`config.mk`:
```
export PLATFORM = ihp-sg13g2
export DESIGN_NAME = dram_hart_arbiter
export DESIGN_NICKNAME = d
export VERILOG_FILES = /design/src/rtl/dram_hart_arbiter.sv
export SDC_FILE = /design/constraint.sdc
export NUM_CORES = 1
export LEC_CHECK = 0
export ABC_CLOCK_PERIOD_IN_PS = 1100
export BUFFER_PORTS_ARGS = -buffer_cell sg13g2_buf_2
export CELL_PAD_IN_SITES_DETAIL_PLACEMENT = 1
export CELL_PAD_IN_SITES_GLOBAL_PLACEMENT = 2
export CORE_AREA = 25 25 133 242
export CTS_BUF_LIST = sg13g2_buf_4 sg13g2_buf_8 sg13g2_buf_16
export DETAILED_ROUTE_END_ITERATION = 12
export DIE_AREA = 0 0 158 267
export PLACE_DENSITY_LB_ADDON = 0.1
export SLEW_MARGIN = 20
export SYNTH_ARGS = -nofsm -noshare
export SYNTH_HDL_FRONTEND = slang
export SYNTH_SLANG_ARGS = --single-unit
export TNS_END_PERCENT = 100
```
`constraint.sdc`:
```
create_clock -name CLK -period 1.1 [get_ports CLK]
set_input_delay 0.22 -clock CLK [delete_from_list [all_inputs] [get_ports CLK]]
set_output_delay 0.22 -clock CLK [all_outputs]
set_load 0.01 [all_outputs]
```
`src/rtl/dram_hart_arbiter.sv`:
```
// Round-robin owner of the shared DRAM port: one hart holds the grant for a whole
// transaction sequence, and a burst limit hands the port on when others wait.
module dram_hart_arbiter #(
    parameter int NHARTS    = 2,
    parameter int BURST_MAX = 16
) (
    input  logic                 CLK,
    input  logic                 RST,
    input  logic                 w_init_done,
    input  logic [NHARTS-1:0]    w_h_req,
    input  logic [NHARTS-1:0]    w_h_le,
    input  logic [NHARTS-1:0]    w_h_we,
    input  logic [32*NHARTS-1:0] w_h_addr,
    input  logic [32*NHARTS-1:0] w_h_wdata,
    input  logic [3*NHARTS-1:0]  w_h_ctrl,
    output logic [NHARTS-1:0]    w_h_busy,
    output logic [31:0]          w_dram_odata_h,
    output logic [31:0]          w_grant,
    output logic                 w_grant_valid,
    output logic [31:0]          w_dram_addr,
    output logic [31:0]          w_dram_wdata,
    output logic [2:0]           w_dram_ctrl,
    output logic                 w_dram_le,
    output logic                 w_dram_we,
    input  logic                 w_dram_busy,
    input  logic [31:0]          w_dram_odata
);
    // state | meaning
    // IDLE  | no owner; pick next requester after r_last once DRAM is initialised
    // GRANT | r_grant owns the DRAM port until it releases or is rotated out
    localparam int GW = $clog2(NHARTS);
    localparam int CW = $clog2(BURST_MAX + 1);

    typedef enum logic {IDLE, GRANT} state_t;

    state_t        r_state;
    logic [GW-1:0] r_grant;
    logic [GW-1:0] r_last;
    logic [CW-1:0] r_cnt;
    logic          r_inflight;
    logic          r_issue_d;

    logic [GW-1:0] nxt;
    logic          found;
    int            idx;
    logic          g_le, g_we, g_req, other_req;
    logic          in_grant, issue, complete, release_g;

    always_comb begin
        nxt   = r_last;
        found = 1'b0;
        idx   = 0;
        for (int k = 1; k <= NHARTS; k++) begin
            idx = int'(r_last) + k;
            if (idx >= NHARTS) idx = idx - NHARTS;
            if (!found && w_h_req[idx[GW-1:0]]) begin
                found = 1'b1;
                nxt   = idx[GW-1:0];
            end
        end
    end

    always_comb begin
        g_le         = 1'b0;
        g_we         = 1'b0;
        g_req        = 1'b0;
        other_req    = 1'b0;
        w_dram_addr  = w_h_addr[31:0];
        w_dram_wdata = w_h_wdata[31:0];
        w_dram_ctrl  = w_h_ctrl[2:0];
        in_grant     = (r_state == GRANT);
        for (int i = 0; i < NHARTS; i++) begin
            if (r_grant == GW'(i)) begin
                g_le         = w_h_le[i];
                g_we         = w_h_we[i];
                g_req        = w_h_req[i];
                w_dram_addr  = w_h_addr[32*i +: 32];
                w_dram_wdata = w_h_wdata[32*i +: 32];
                w_dram_ctrl  = w_h_ctrl[3*i +: 3];
            end else if (w_h_req[i]) begin
                other_req = 1'b1;
            end
            w_h_busy[i] = (in_grant && r_grant == GW'(i)) ? w_dram_busy : 1'b1;
        end
        issue     = in_grant && (g_le || g_we);
        // r_issue_d masks a busy that only rises the cycle after the issue
        complete  = in_grant && r_inflight && !w_dram_busy && !r_issue_d && !issue;
        release_g = in_grant && !r_inflight && !issue &&
                    (!g_req || (r_cnt == CW'(BURST_MAX) && other_req));
    end

    assign w_dram_le      = in_grant && g_le;
    assign w_dram_we      = in_grant && g_we;
    assign w_grant        = 32'(r_grant);
    assign w_grant_valid  = in_grant;
    assign w_dram_odata_h = w_dram_odata;

    always_ff @(posedge CLK or posedge RST) begin
        if (RST) begin
            r_state    <= IDLE;
            r_grant    <= '0;
            r_last     <= GW'(NHARTS - 1);
            r_cnt      <= '0;
            r_inflight <= 1'b0;
            r_issue_d  <= 1'b0;
        end else begin
            case (r_state)
                IDLE: begin
                    r_issue_d <= 1'b0;
                    if (w_init_done && found) begin
                        r_grant <= nxt;
                        r_cnt   <= '0;
                        r_state <= GRANT;
                    end
                end
                GRANT: begin
                    r_issue_d <= issue;
                    if (issue) begin
                        r_inflight <= 1'b1;
                    end else if (complete) begin
                        r_inflight <= 1'b0;
                        if (r_cnt != CW'(BURST_MAX)) r_cnt <= r_cnt + CW'(1);
                    end
                    if (release_g) begin
                        r_last  <= r_grant;
                        r_state <= IDLE;
                    end
                end
                default: r_state <= IDLE;
            endcase
        end
    end
endmodule

```
# Word-level counts from Yosys, hierarchy flattened
# Cells that the tools add are included.
[word_totals]
output_inout_bits = 136
input_bits = 176
wordCells = 84
register_bits = 10
[classes]
muxes = 33
bitwise = 2
add_sub_neg = 5
n_eq_ne = 6
n_lt_le_gt_ge = 4
n_reduce_logical = 28
[op_table]
columns = ["operator", "count"]
rows = [
  ["$mux 32", 2],
  ["$mux 1", 23],
  ["$mux 5", 4],
  ["$logic_and 1x1->1", 15],
  ["$pmux 5 s2", 1],
  ["$logic_not 1->1", 6],
  ["$reduce_and 2->1", 3],
  ["$add 5x1->5 const B", 1],
  ["$eq 5x5->1 const B", 1],
  ["$ne 5x5->1 const B", 1],
  ["$lt 1x2->1 const B", 2],
  ["$ne 2x1->1 const B", 2],
  ["$ne 2x2->1 const B", 2],
  ["$pmux 1 s2", 2],
  ["$reduce_and 4->1", 1],
  ["$add 1x2->3 const B", 1],
  ["$ge 3x2->1 const B", 1],
  ["$mux 3", 1],
  ["$add 1x1->2 const B", 1],
  ["$ge 2x2->1 const B", 1],
  ["$logic_or 1x1->1", 2],
  ["$not 1->1", 2],
  ["$reduce_bool 2->1", 1],
  ["$sub 1x1->1 const B", 2],
]

# Logic depth before layout (Yosys ltp)
# Gate-level depths: netlist of run 1.
[logic_depth]
word_depth = 12
mapped_depth = 6
mapped_depth_nobuf = 5

# Worst setup path after synthesis of run 1
# OpenSTA, ideal clock, no wires.
[synth_timing]
path_kind = "register to output"
start = "register r_grant"
end = "output w_dram_wdata[3]"
path_stages_with_launch = 5
slack_ns = 0.097
arrival_ns = 0.783
n_path_buf = 3
required_time_ns = 0.880
cell_sequence = "dfrbpq_1 buf_4 buf_2 buf_1 mux2_1"
[synth_via]
elab_chain_len = 1
[synth_lines]
columns = ["item", "line_no", "text"]
rows = [
  ["start: declaration", "37", "logic [GW-1:0] r_grant;"],
  ["start signal: assignment", "111", "r_grant <= nxt;"],
  ["$mux 32", "73", "if (r_grant == GW'(i)) begin"],
  ["end: declaration", "21", "output logic [31:0] w_dram_wdata,"],
]
# No other way between the ends.

# Worst setup path in the final report of run 1
[layout_timing]
start = "register r_grant"
end = "output w_dram_wdata[20]"
# The elaborated chain is that of the path after synthesis.

==> metrics, run 1 <==
final hold vios 0; Cells after Synth 220; hold crit path type in -> reg; initial antenna violation count 0; Clock Latency Late Sink 0.12 ns; status completed; crit path launch type flop; Routability Congestion 0.625; Die X-Extent 158 µm; synthesized area 2940 µm²; Net Sw Frac 34.5%; clock root cell buf_8; drt via density 4.79; GR Overflow Total 0; Seq/Total Area, Yosys 16.7%; antenna cell count 0; DRT Wirelength 16,200 µm; CTS clk-pin slew, worst paths 0.03 ns; DIE AREA 42,200 µm²; Syn. warnings 1; Critical Path AT 0.85 ns; initial core utilization 12.7%; Post-synth top flop dfrbpq_1; count of pins over their slew limit 0; max-fanout violation count 0; overall die height 267 µm; largest area contributor in the netlist mux2_1; Metal3 routed WL 10,300 µm; Top Ports 312; slew at the pin closest to its max-slew limit 0.220 ns; Hold Worst Slack 0.319 ns; clock network power share 7.0%; area taken by multi-input logic gates 1860 µm²; Avg Cell Area, Syn 13.4 µm²; layout cell share with drive strength beyond 1 57.2%; Slew Limit Headroom 91.2%; Nets 608; CTS H-tree lvls 1; fmax 937 MHz; core area 23,200 µm²; Distinct cells, synth 27; #FFs+latches synth 10; Setup WS post-layout 0.0323 ns; Final min period 1.07 ns; largest net degree at the start of global routing 9; IO buf count 216; Total Power 4.24 mW; vias in the first global route 2,389; buffers from clock root to sink, at most 2; critical path class reg -> out; GR Util All Layers 4.71%; P_int 2.78 mW; Metal4 routed WL 81 µm; pwr dens 823 nW/µm²; P&R area growth vs syn 75.3%; DR WL/cell 37.6 µm; final core occ 22.2%; unrepaired setup endpoints after global routing yes; Gate power share 76.1%; XOR/XNOR share of the synthesized area 0%; Max Cap Viol 0; fillers 1,831; first-pass GRT wire length 21,200 µm; via count 2,058; required time worst endpoint 0.88 ns; CTS buffer count 3; worst slack, placed -0.000842 ns; Max VDD drop 13.6 mV; sequential fraction of design power 16.9%; CTS sink cnt 10; Worst Skew 0.000381 ns; # hold bufs at CTS 0; Routed Antenna Nets 0; CTS tree built; CP Max Fanout 8; simple-gate share of the synthesized area 11.7%; HPWL after detailed placement 15,100 µm; largest family of logic cells by synthesized area multiplexers; crit share post-route 97.1%; post-synthesis compound-gate area fraction 6.48%; mux cell area share after synthesis 44.4%; cell leakage power 1120 nW; Crit. End Element output pin; FF/Latch Area 492 µm²; Area contributors post-synth mux2_1 44%, buf_1 17%, dfrbpq_1 17%; Initial DRC Count 37; Tap Count 0; Final Setup Violations 0; DRT Metal2 WL 5820 µm; top-area cell type share of the netlist area 44.4%; Row Count 57; # DRC 0; NetSw 1.46 mW; drt first pass iters 4
## through the flow
stage          setup TNS (ns)  std cells  instance area, µm²
3_5_place_dp        -0.000842        422                4850
4_1_cts               -0.0769        426                4970
5_1_grt                -0.145        430                5150
6_report                    0        430                5150
3_3_place_gp                0        422                4850
2_1_floorplan               0        250                3160
## layout make-up
class | count | area share [%]
tie | 31 | 4.37
clock buffer | 3 | 1.37
timing repair buffer | 251 | 48.0
multi-input combinational | 129 | 36.1
sequential | 10 | 9.54
inverter | 6 | 0.634
## critical path, cell delays in order, from the launching register on
cell      delay [ns]
dfrbpq_2        0.21
buf_8           0.11
buf_16          0.08
buf_16          0.07
mux2_1          0.15
buf_2           0.09
## sequential cells by signal, summed over array words and instances (netlist names)
signal	flops
r_last	1
w_grant_valid	1
r_inflight	1
r_cnt	5
r_issue_d	1
r_grant	1
## layout by cell type, fill, tap and decap left out, drive strengths merged
cell and n:
nand2b 4, nor3 4, o21ai 6, nand4 2, nand3b 1, or2 6, nor2b 1, a22oi 2
nand3 2, nor2 5, nor4 1, and3 1, nand2 10, mux2 72, inv 6, buf 254
tielo 31, a21oi 7, and2 1, a21o 4, dfrbpq 10
## power by group through the flow
stage	logic (mW)	registers (mW)	clock network, mW
global route	3.47	0.726	0.321
floorplan	1.64	0.716	0
CTS	2.97	0.714	0.305
finish	3.23	0.716	0.299
detailed placement	2.87	0.715	0
global placement	2.88	0.713	0
## what timing repair did
action / CTS / global route
setup buffers: 1 / 4
gates resized for setup: 9 / 17
setup endpoints to repair: 59 / 42
pin swaps: 0 / 4
## final timing paths
kind                       slack, ns                to  cells past startpoint       start
min in group asynchronous       0.48           r_grant                      2         RST
max in group asynchronous       0.48          r_cnt[1]                      3         RST
min reg2reg                     0.33        r_inflight                      2  r_inflight
min                             0.32            r_last                      3  w_h_req[1]
max                             0.03  w_dram_wdata[20]                      5     r_grant
max reg2reg                     0.07          r_cnt[1]                      6     r_grant
## cells by family (layout without fill, tap and decap cells)
kind of cell,count (synthesis),after routing
other,1,31
multiplexers,72,72
flip-flops,10,10
AND/OR/NAND/NOR,38,38
buffers and inverters,80,260
AO/OA/AOI/OAI,19,19
## layer usage
| layer | vias up | share of wire (%) | global-route usage, % |
|---|---|---|---|
| Metal2 | 942 | 36 | 8.08 |
| Metal3 | 25 | 63 | 10.3 |
| Metal4 | 0 | 0.50 | 0.0947 |
| Metal5 | - | 0 | 0 |
| Metal1 | 1091 | - | - |
## cells in the mapped netlist (2+ instances only)
cell and n:
a21o_1 4, a21oi_1 7, a22oi_1 2, buf_1 68
buf_2 4, dfrbpq_1 10, inv_1 6, mux2_1 72
nand2_1 9, nand2b_1 4, nand3_1 2, nand4_1 2
nor2_1 4, nor3_1 3, o21ai_1 6, or2_1 6
Note: power is estimated with default switching activity, not from simulation.
==> inputs of run 2 (changes only) <==
- CTS_BUF_LIST: sg13g2_buf_4 sg13g2_buf_8 sg13g2_buf_16 -> sg13g2_buf_16
- PLACE_DENSITY_LB_ADDON: 0.1 -> 0.08
==> run 2 against run 1 <==
  * Flip-flop and latch count stayed put
  * Via count is 0.68% higher
  * Utilization is 0.95 points higher
  * Final area is 4.3% higher
  * Clock-buffer cell count stayed put
  * Wire length is 0.13% lower
  * Critical path type unchanged
  * Power is 11% higher
  * Register-to-register slack better by 0.04 ns
  * Final cell count is 1.4% higher
==> metrics, run 2 (synthesis results as in run 1) <==
status completed; initial antenna violation count 0; antenna cell count 0; pwr dens 874 nW/µm²; CTS tree built; CTS buffer count 3; via count 2,072; crit path launch type flop; buffers from clock root to sink, at most 2; Critical Path AT 0.85 ns; HPWL after detailed placement 14,900 µm; slew at the pin closest to its max-slew limit 0.199 ns; required time worst endpoint 0.88 ns; max reg flops 5; Routability Congestion 0.619; core area 23,200 µm²; Final min period 1.07 ns; Top Ports 312; CP Max Fanout 7; DR WL/cell 37.0 µm; Final Setup Violations 0; CTS clk-pin slew, worst paths 0.02 ns; Routed Antenna Nets 0; P&R area growth vs syn 82.8%; initial core utilization 12.7%; worst slack, placed 0.0122 ns; Clock Latency Late Sink 0.12 ns; cell leakage power 1110 nW; unrepaired setup endpoints after global routing yes; Die X-Extent 158 µm; count of pins over their slew limit 0; Worst Skew 0.000298 ns; register name with the most flops r_cnt; # DRC 0; drt first pass iters 3; Setup WS post-layout 0.0319 ns; # hold bufs at CTS 0; CTS sink cnt 10; Hold Worst Slack 0.323 ns; Slew Limit Headroom 92.1%; GR Util All Layers 4.62%; Final Cell Area 5370 µm²; drt via density 4.75; clock root cell buf_16; hold crit path type reg -> reg; critical path class reg -> out; crit share post-route 97.1%; Max Cap Viol 0; Setup TNS 0 ns; IO buf count 216; max-fanout violation count 0; CTS H-tree lvls 1; layout cell share with drive strength beyond 1 55.3%; placed cell area 4950 µm²; DIE AREA 42,200 µm²; first-pass GRT wire length 20,500 µm; most frequent cells in the layout 219 x buf_2, 72 x mux2_1, 31 x tielo; Nets 614; DRT Wirelength 16,100 µm; Total Power 4.70 mW; fillers 1,819; Tap Count 0; Initial DRC Count 41; Row Count 57; GR Overflow Total 0; commonest non-fill, non-tap cell in the layout buf_2; Max VDD drop 5.17 mV; Crit. End Element output pin; fmax 936 MHz; vias in the first global route 2,320; largest net degree at the start of global routing 9; final hold vios 0; overall die height 267 µm
==> run 2: critical path, stage by stage (launching register included) <==
cell and delay (ns):
dfrbpq_2 0.22, buf_8 0.10, buf_16 0.08, buf_1 0.07, mux2_1 0.15, buf_2 0.10
==> run 2: path summary, 6_finish.rpt <==
check	startpoint	to	slack, ns	cells past startpoint
hold / removal	r_last	r_last	0.32	2
min in group asynchronous	RST	r_last	0.46	2
max in group asynchronous	RST	w_grant_valid	0.49	3
setup / recovery	r_grant	w_dram_wdata[15]	0.03	5
hold reg to reg	r_last	r_last	0.32	2
setup reg to reg	r_cnt[0]	r_cnt[3]	0.11	5
==> run 2: layer usage <==
| layer | up-vias | wire length (µm) | global-route usage [%] | part of all wire [%] |
|---|---|---|---|---|
| Metal1 | 1101 | - | - | - |
| Metal5 | - | 0 | 0 | 0 |
| Metal3 | 16 | 9710 | 9.79 | 60 |
| Metal2 | 955 | 6360 | 8.35 | 39 |
| Metal4 | 0 | 57 | 0.116 | 0.35 |
==> run 2: cell type report <==
type | instances | area [µm²] | area share, %
multi-input cells | 129 | 1850 | 34.4
clock buffers | 3 | 136 | 2.53
tie cells | 31 | 225 | 4.19
repair buffers | 257 | 2640 | 49.1
flip-flops and latches | 10 | 492 | 9.15
inverters | 6 | 32.7 | 0.608
==> run 2: metrics by stage <==
stage,util [%],cells
6_report,23.2,436
5_1_grt,23.2,436
4_1_cts,22.2,427
3_5_place_dp,21.4,422
3_3_place_gp,21.4,422
2_1_floorplan,-,250
==> run 2: repair_timing <==
action                                  in CTS  in global routing
resized for setup                            4                 11
endpoints found under the setup margin      42                 41
setup buffers                                2                  9
==> run 2: where the power goes <==
part | switching, mW | internal, mW | total [mW]
logic | 1.34 | 2.12 | 3.47
clock network | 0.115 | 0.396 | 0.513
registers | 0.0598 | 0.657 | 0.717
total | 1.52 | 3.17 | 4.70
==> inputs of run 3 (changes only) <==
- CAP_MARGIN: default -> 20
- CORE_AREA: 25 25 133 242 -> 25 25 239 136
- DIE_AREA: 0 0 158 267 -> 0 0 264 161
- REMOVE_ABC_BUFFERS: default -> 1
==> run 3 against run 2 <==
  * Clock skew is 0.00056 ns higher
  * Largest power group unchanged
  * Largest cell class unchanged
  * Sequential power is 0.7% lower
  * Critical endpoint is now w_dram_wdata[13]
  * First-iteration DRC count is 120% higher
  * Register-to-register slack hardly changed
  * Utilization is 0.089 points lower
  * Worst hold slack worse by 0.0076 ns
  * Worst setup slack worse by 0.013 ns
  * Critical path type unchanged
  * Global-route usage is 0.81 points higher
==> metrics, run 3 (synthesis results as in run 1) <==
HPWL after detailed placement 17,300 µm; layout cell share with drive strength beyond 1 56.5%; slew at the pin closest to its max-slew limit 0.196 ns; first-pass GRT wire length 24,000 µm; final hold vios 0; Nets 610; unrepaired setup endpoints after global routing yes; fmax 925 MHz; core area 22,600 µm²; count of pins over their slew limit 0; register name with the most flops r_cnt; Max VDD drop 17.0 mV; drt via density 4.87; P&R area growth vs syn 77.3%; status completed; DRT Wirelength 18,700 µm; GRT busiest layer Metal2; antenna cell count 0; commonest non-fill, non-tap cell in the layout buf_2; Row Count 28; buffers from clock root to sink, at most 2; DIE AREA 42,500 µm²; reg2reg path depth 6; CTS clk-pin slew, worst paths 0.02 ns; GR Util All Layers 5.43%; required time worst endpoint 0.88 ns; Metal2 usage 16.5%; hold path cells 2; DR WL/cell 43.3 µm; Top Ports 312; Hold Worst Slack 0.315 ns; final core occ 23.1%; Die X-Extent 264 µm; max reg flops 5; Placed Cells 424; Setup WS post-layout 0.0189 ns; Tap Count 0; worst slack, placed -0.0110 ns; Clock Latency Late Sink 0.12 ns; initial core utilization 13.0%; max-fanout violation count 0; crit share post-route 98.3%; CTS sink cnt 10; GR Overflow Total 0; CTS tree built; pwr dens 858 nW/µm²; HP Start r_inflight; Routed Antenna Nets 0; worst reg2reg startpoint r_grant; CTS buffer count 3; Final Setup Violations 0; IO buf count 216; vias in the first global route 2,371; CP Max Fanout 8; # DRC 0; drt first pass iters 4; cell leakage power 1080 nW; hold crit path type reg -> reg; initial antenna violation count 0; Total Power 4.47 mW; Critical Path AT 0.86 ns; via count 2,104; most frequent cells in the layout 221 x buf_2, 72 x mux2_1, 31 x tielo; Routability Congestion 0.558; Slew Limit Headroom 92.2%; Max Cap Viol 0; overall die height 161 µm; placed cell area 4890 µm²; critical path class reg -> out; Metal4 GRT Util 0%; Setup TNS 0 ns; CTS H-tree lvls 1; Worst Skew 0.000857 ns; largest net degree at the start of global routing 9; clock root cell buf_16; Final Cell Area 5210 µm²; routing usage on Metal3 6.37%; critical path startpoint r_grant; crit path launch type flop; Crit. End Element output pin; Final min period 1.08 ns; fin cells 432; Initial DRC Count 91
## run 3: cell count changes in the layout (fill, tap and decap cells not counted), moves of 2 or more
cell,delta
buf_2,+2
buf_16,-7
buf_8,+9
buf_4,-2
buf_1,-6
## run 3: repair_timing
item	4_1_cts	5_1_grt
hold endpoints to repair	0	0
hold buffers	0	0
endpoints found under the setup margin	55	42
pin swaps	0	4
gates resized for setup	12	10
setup buffers	1	4
## run 3: final timing paths
path | to | slack, ns
min in group asynchronous | r_grant | 0.38
max in group asynchronous | r_cnt[1] | 0.52
max reg2reg | r_cnt[1] | 0.11
min reg2reg | r_inflight | 0.31
min | r_inflight | 0.31
max | w_dram_wdata[13] | 0.02
## run 3: area by class of cell
type	count	area (µm²)
Sequential cell	10	492
Fill cell	1751	17300
Timing Repair Buffer	253	2480
Inverter	6	32.7
Clock buffer	3	136
Tie cell	31	225
Multi-Input combinational cell	129	1850
## run 3: where the power goes
part,switching (mW),internal (mW)
registers,0.0549,0.657
logic,1.31,1.94
clock network,0.118,0.396
total,1.48,2.99
## run 3: routing by layer
| layer | vias up | wire [µm] |
|---|---|---|
| Metal2 | 986 | 12900 |
| Metal1 | 1098 | - |
| Metal3 | 14 | 5610 |
| Metal4 | 6 | 76 |
| Metal5 | - | 93 |
## run 3: worst max-delay path, cell delays in order (launching register included)
cell      delay, ns
dfrbpq_2       0.20
buf_8          0.09
buf_8          0.08
buf_8          0.09
mux2_1         0.18
buf_2          0.10
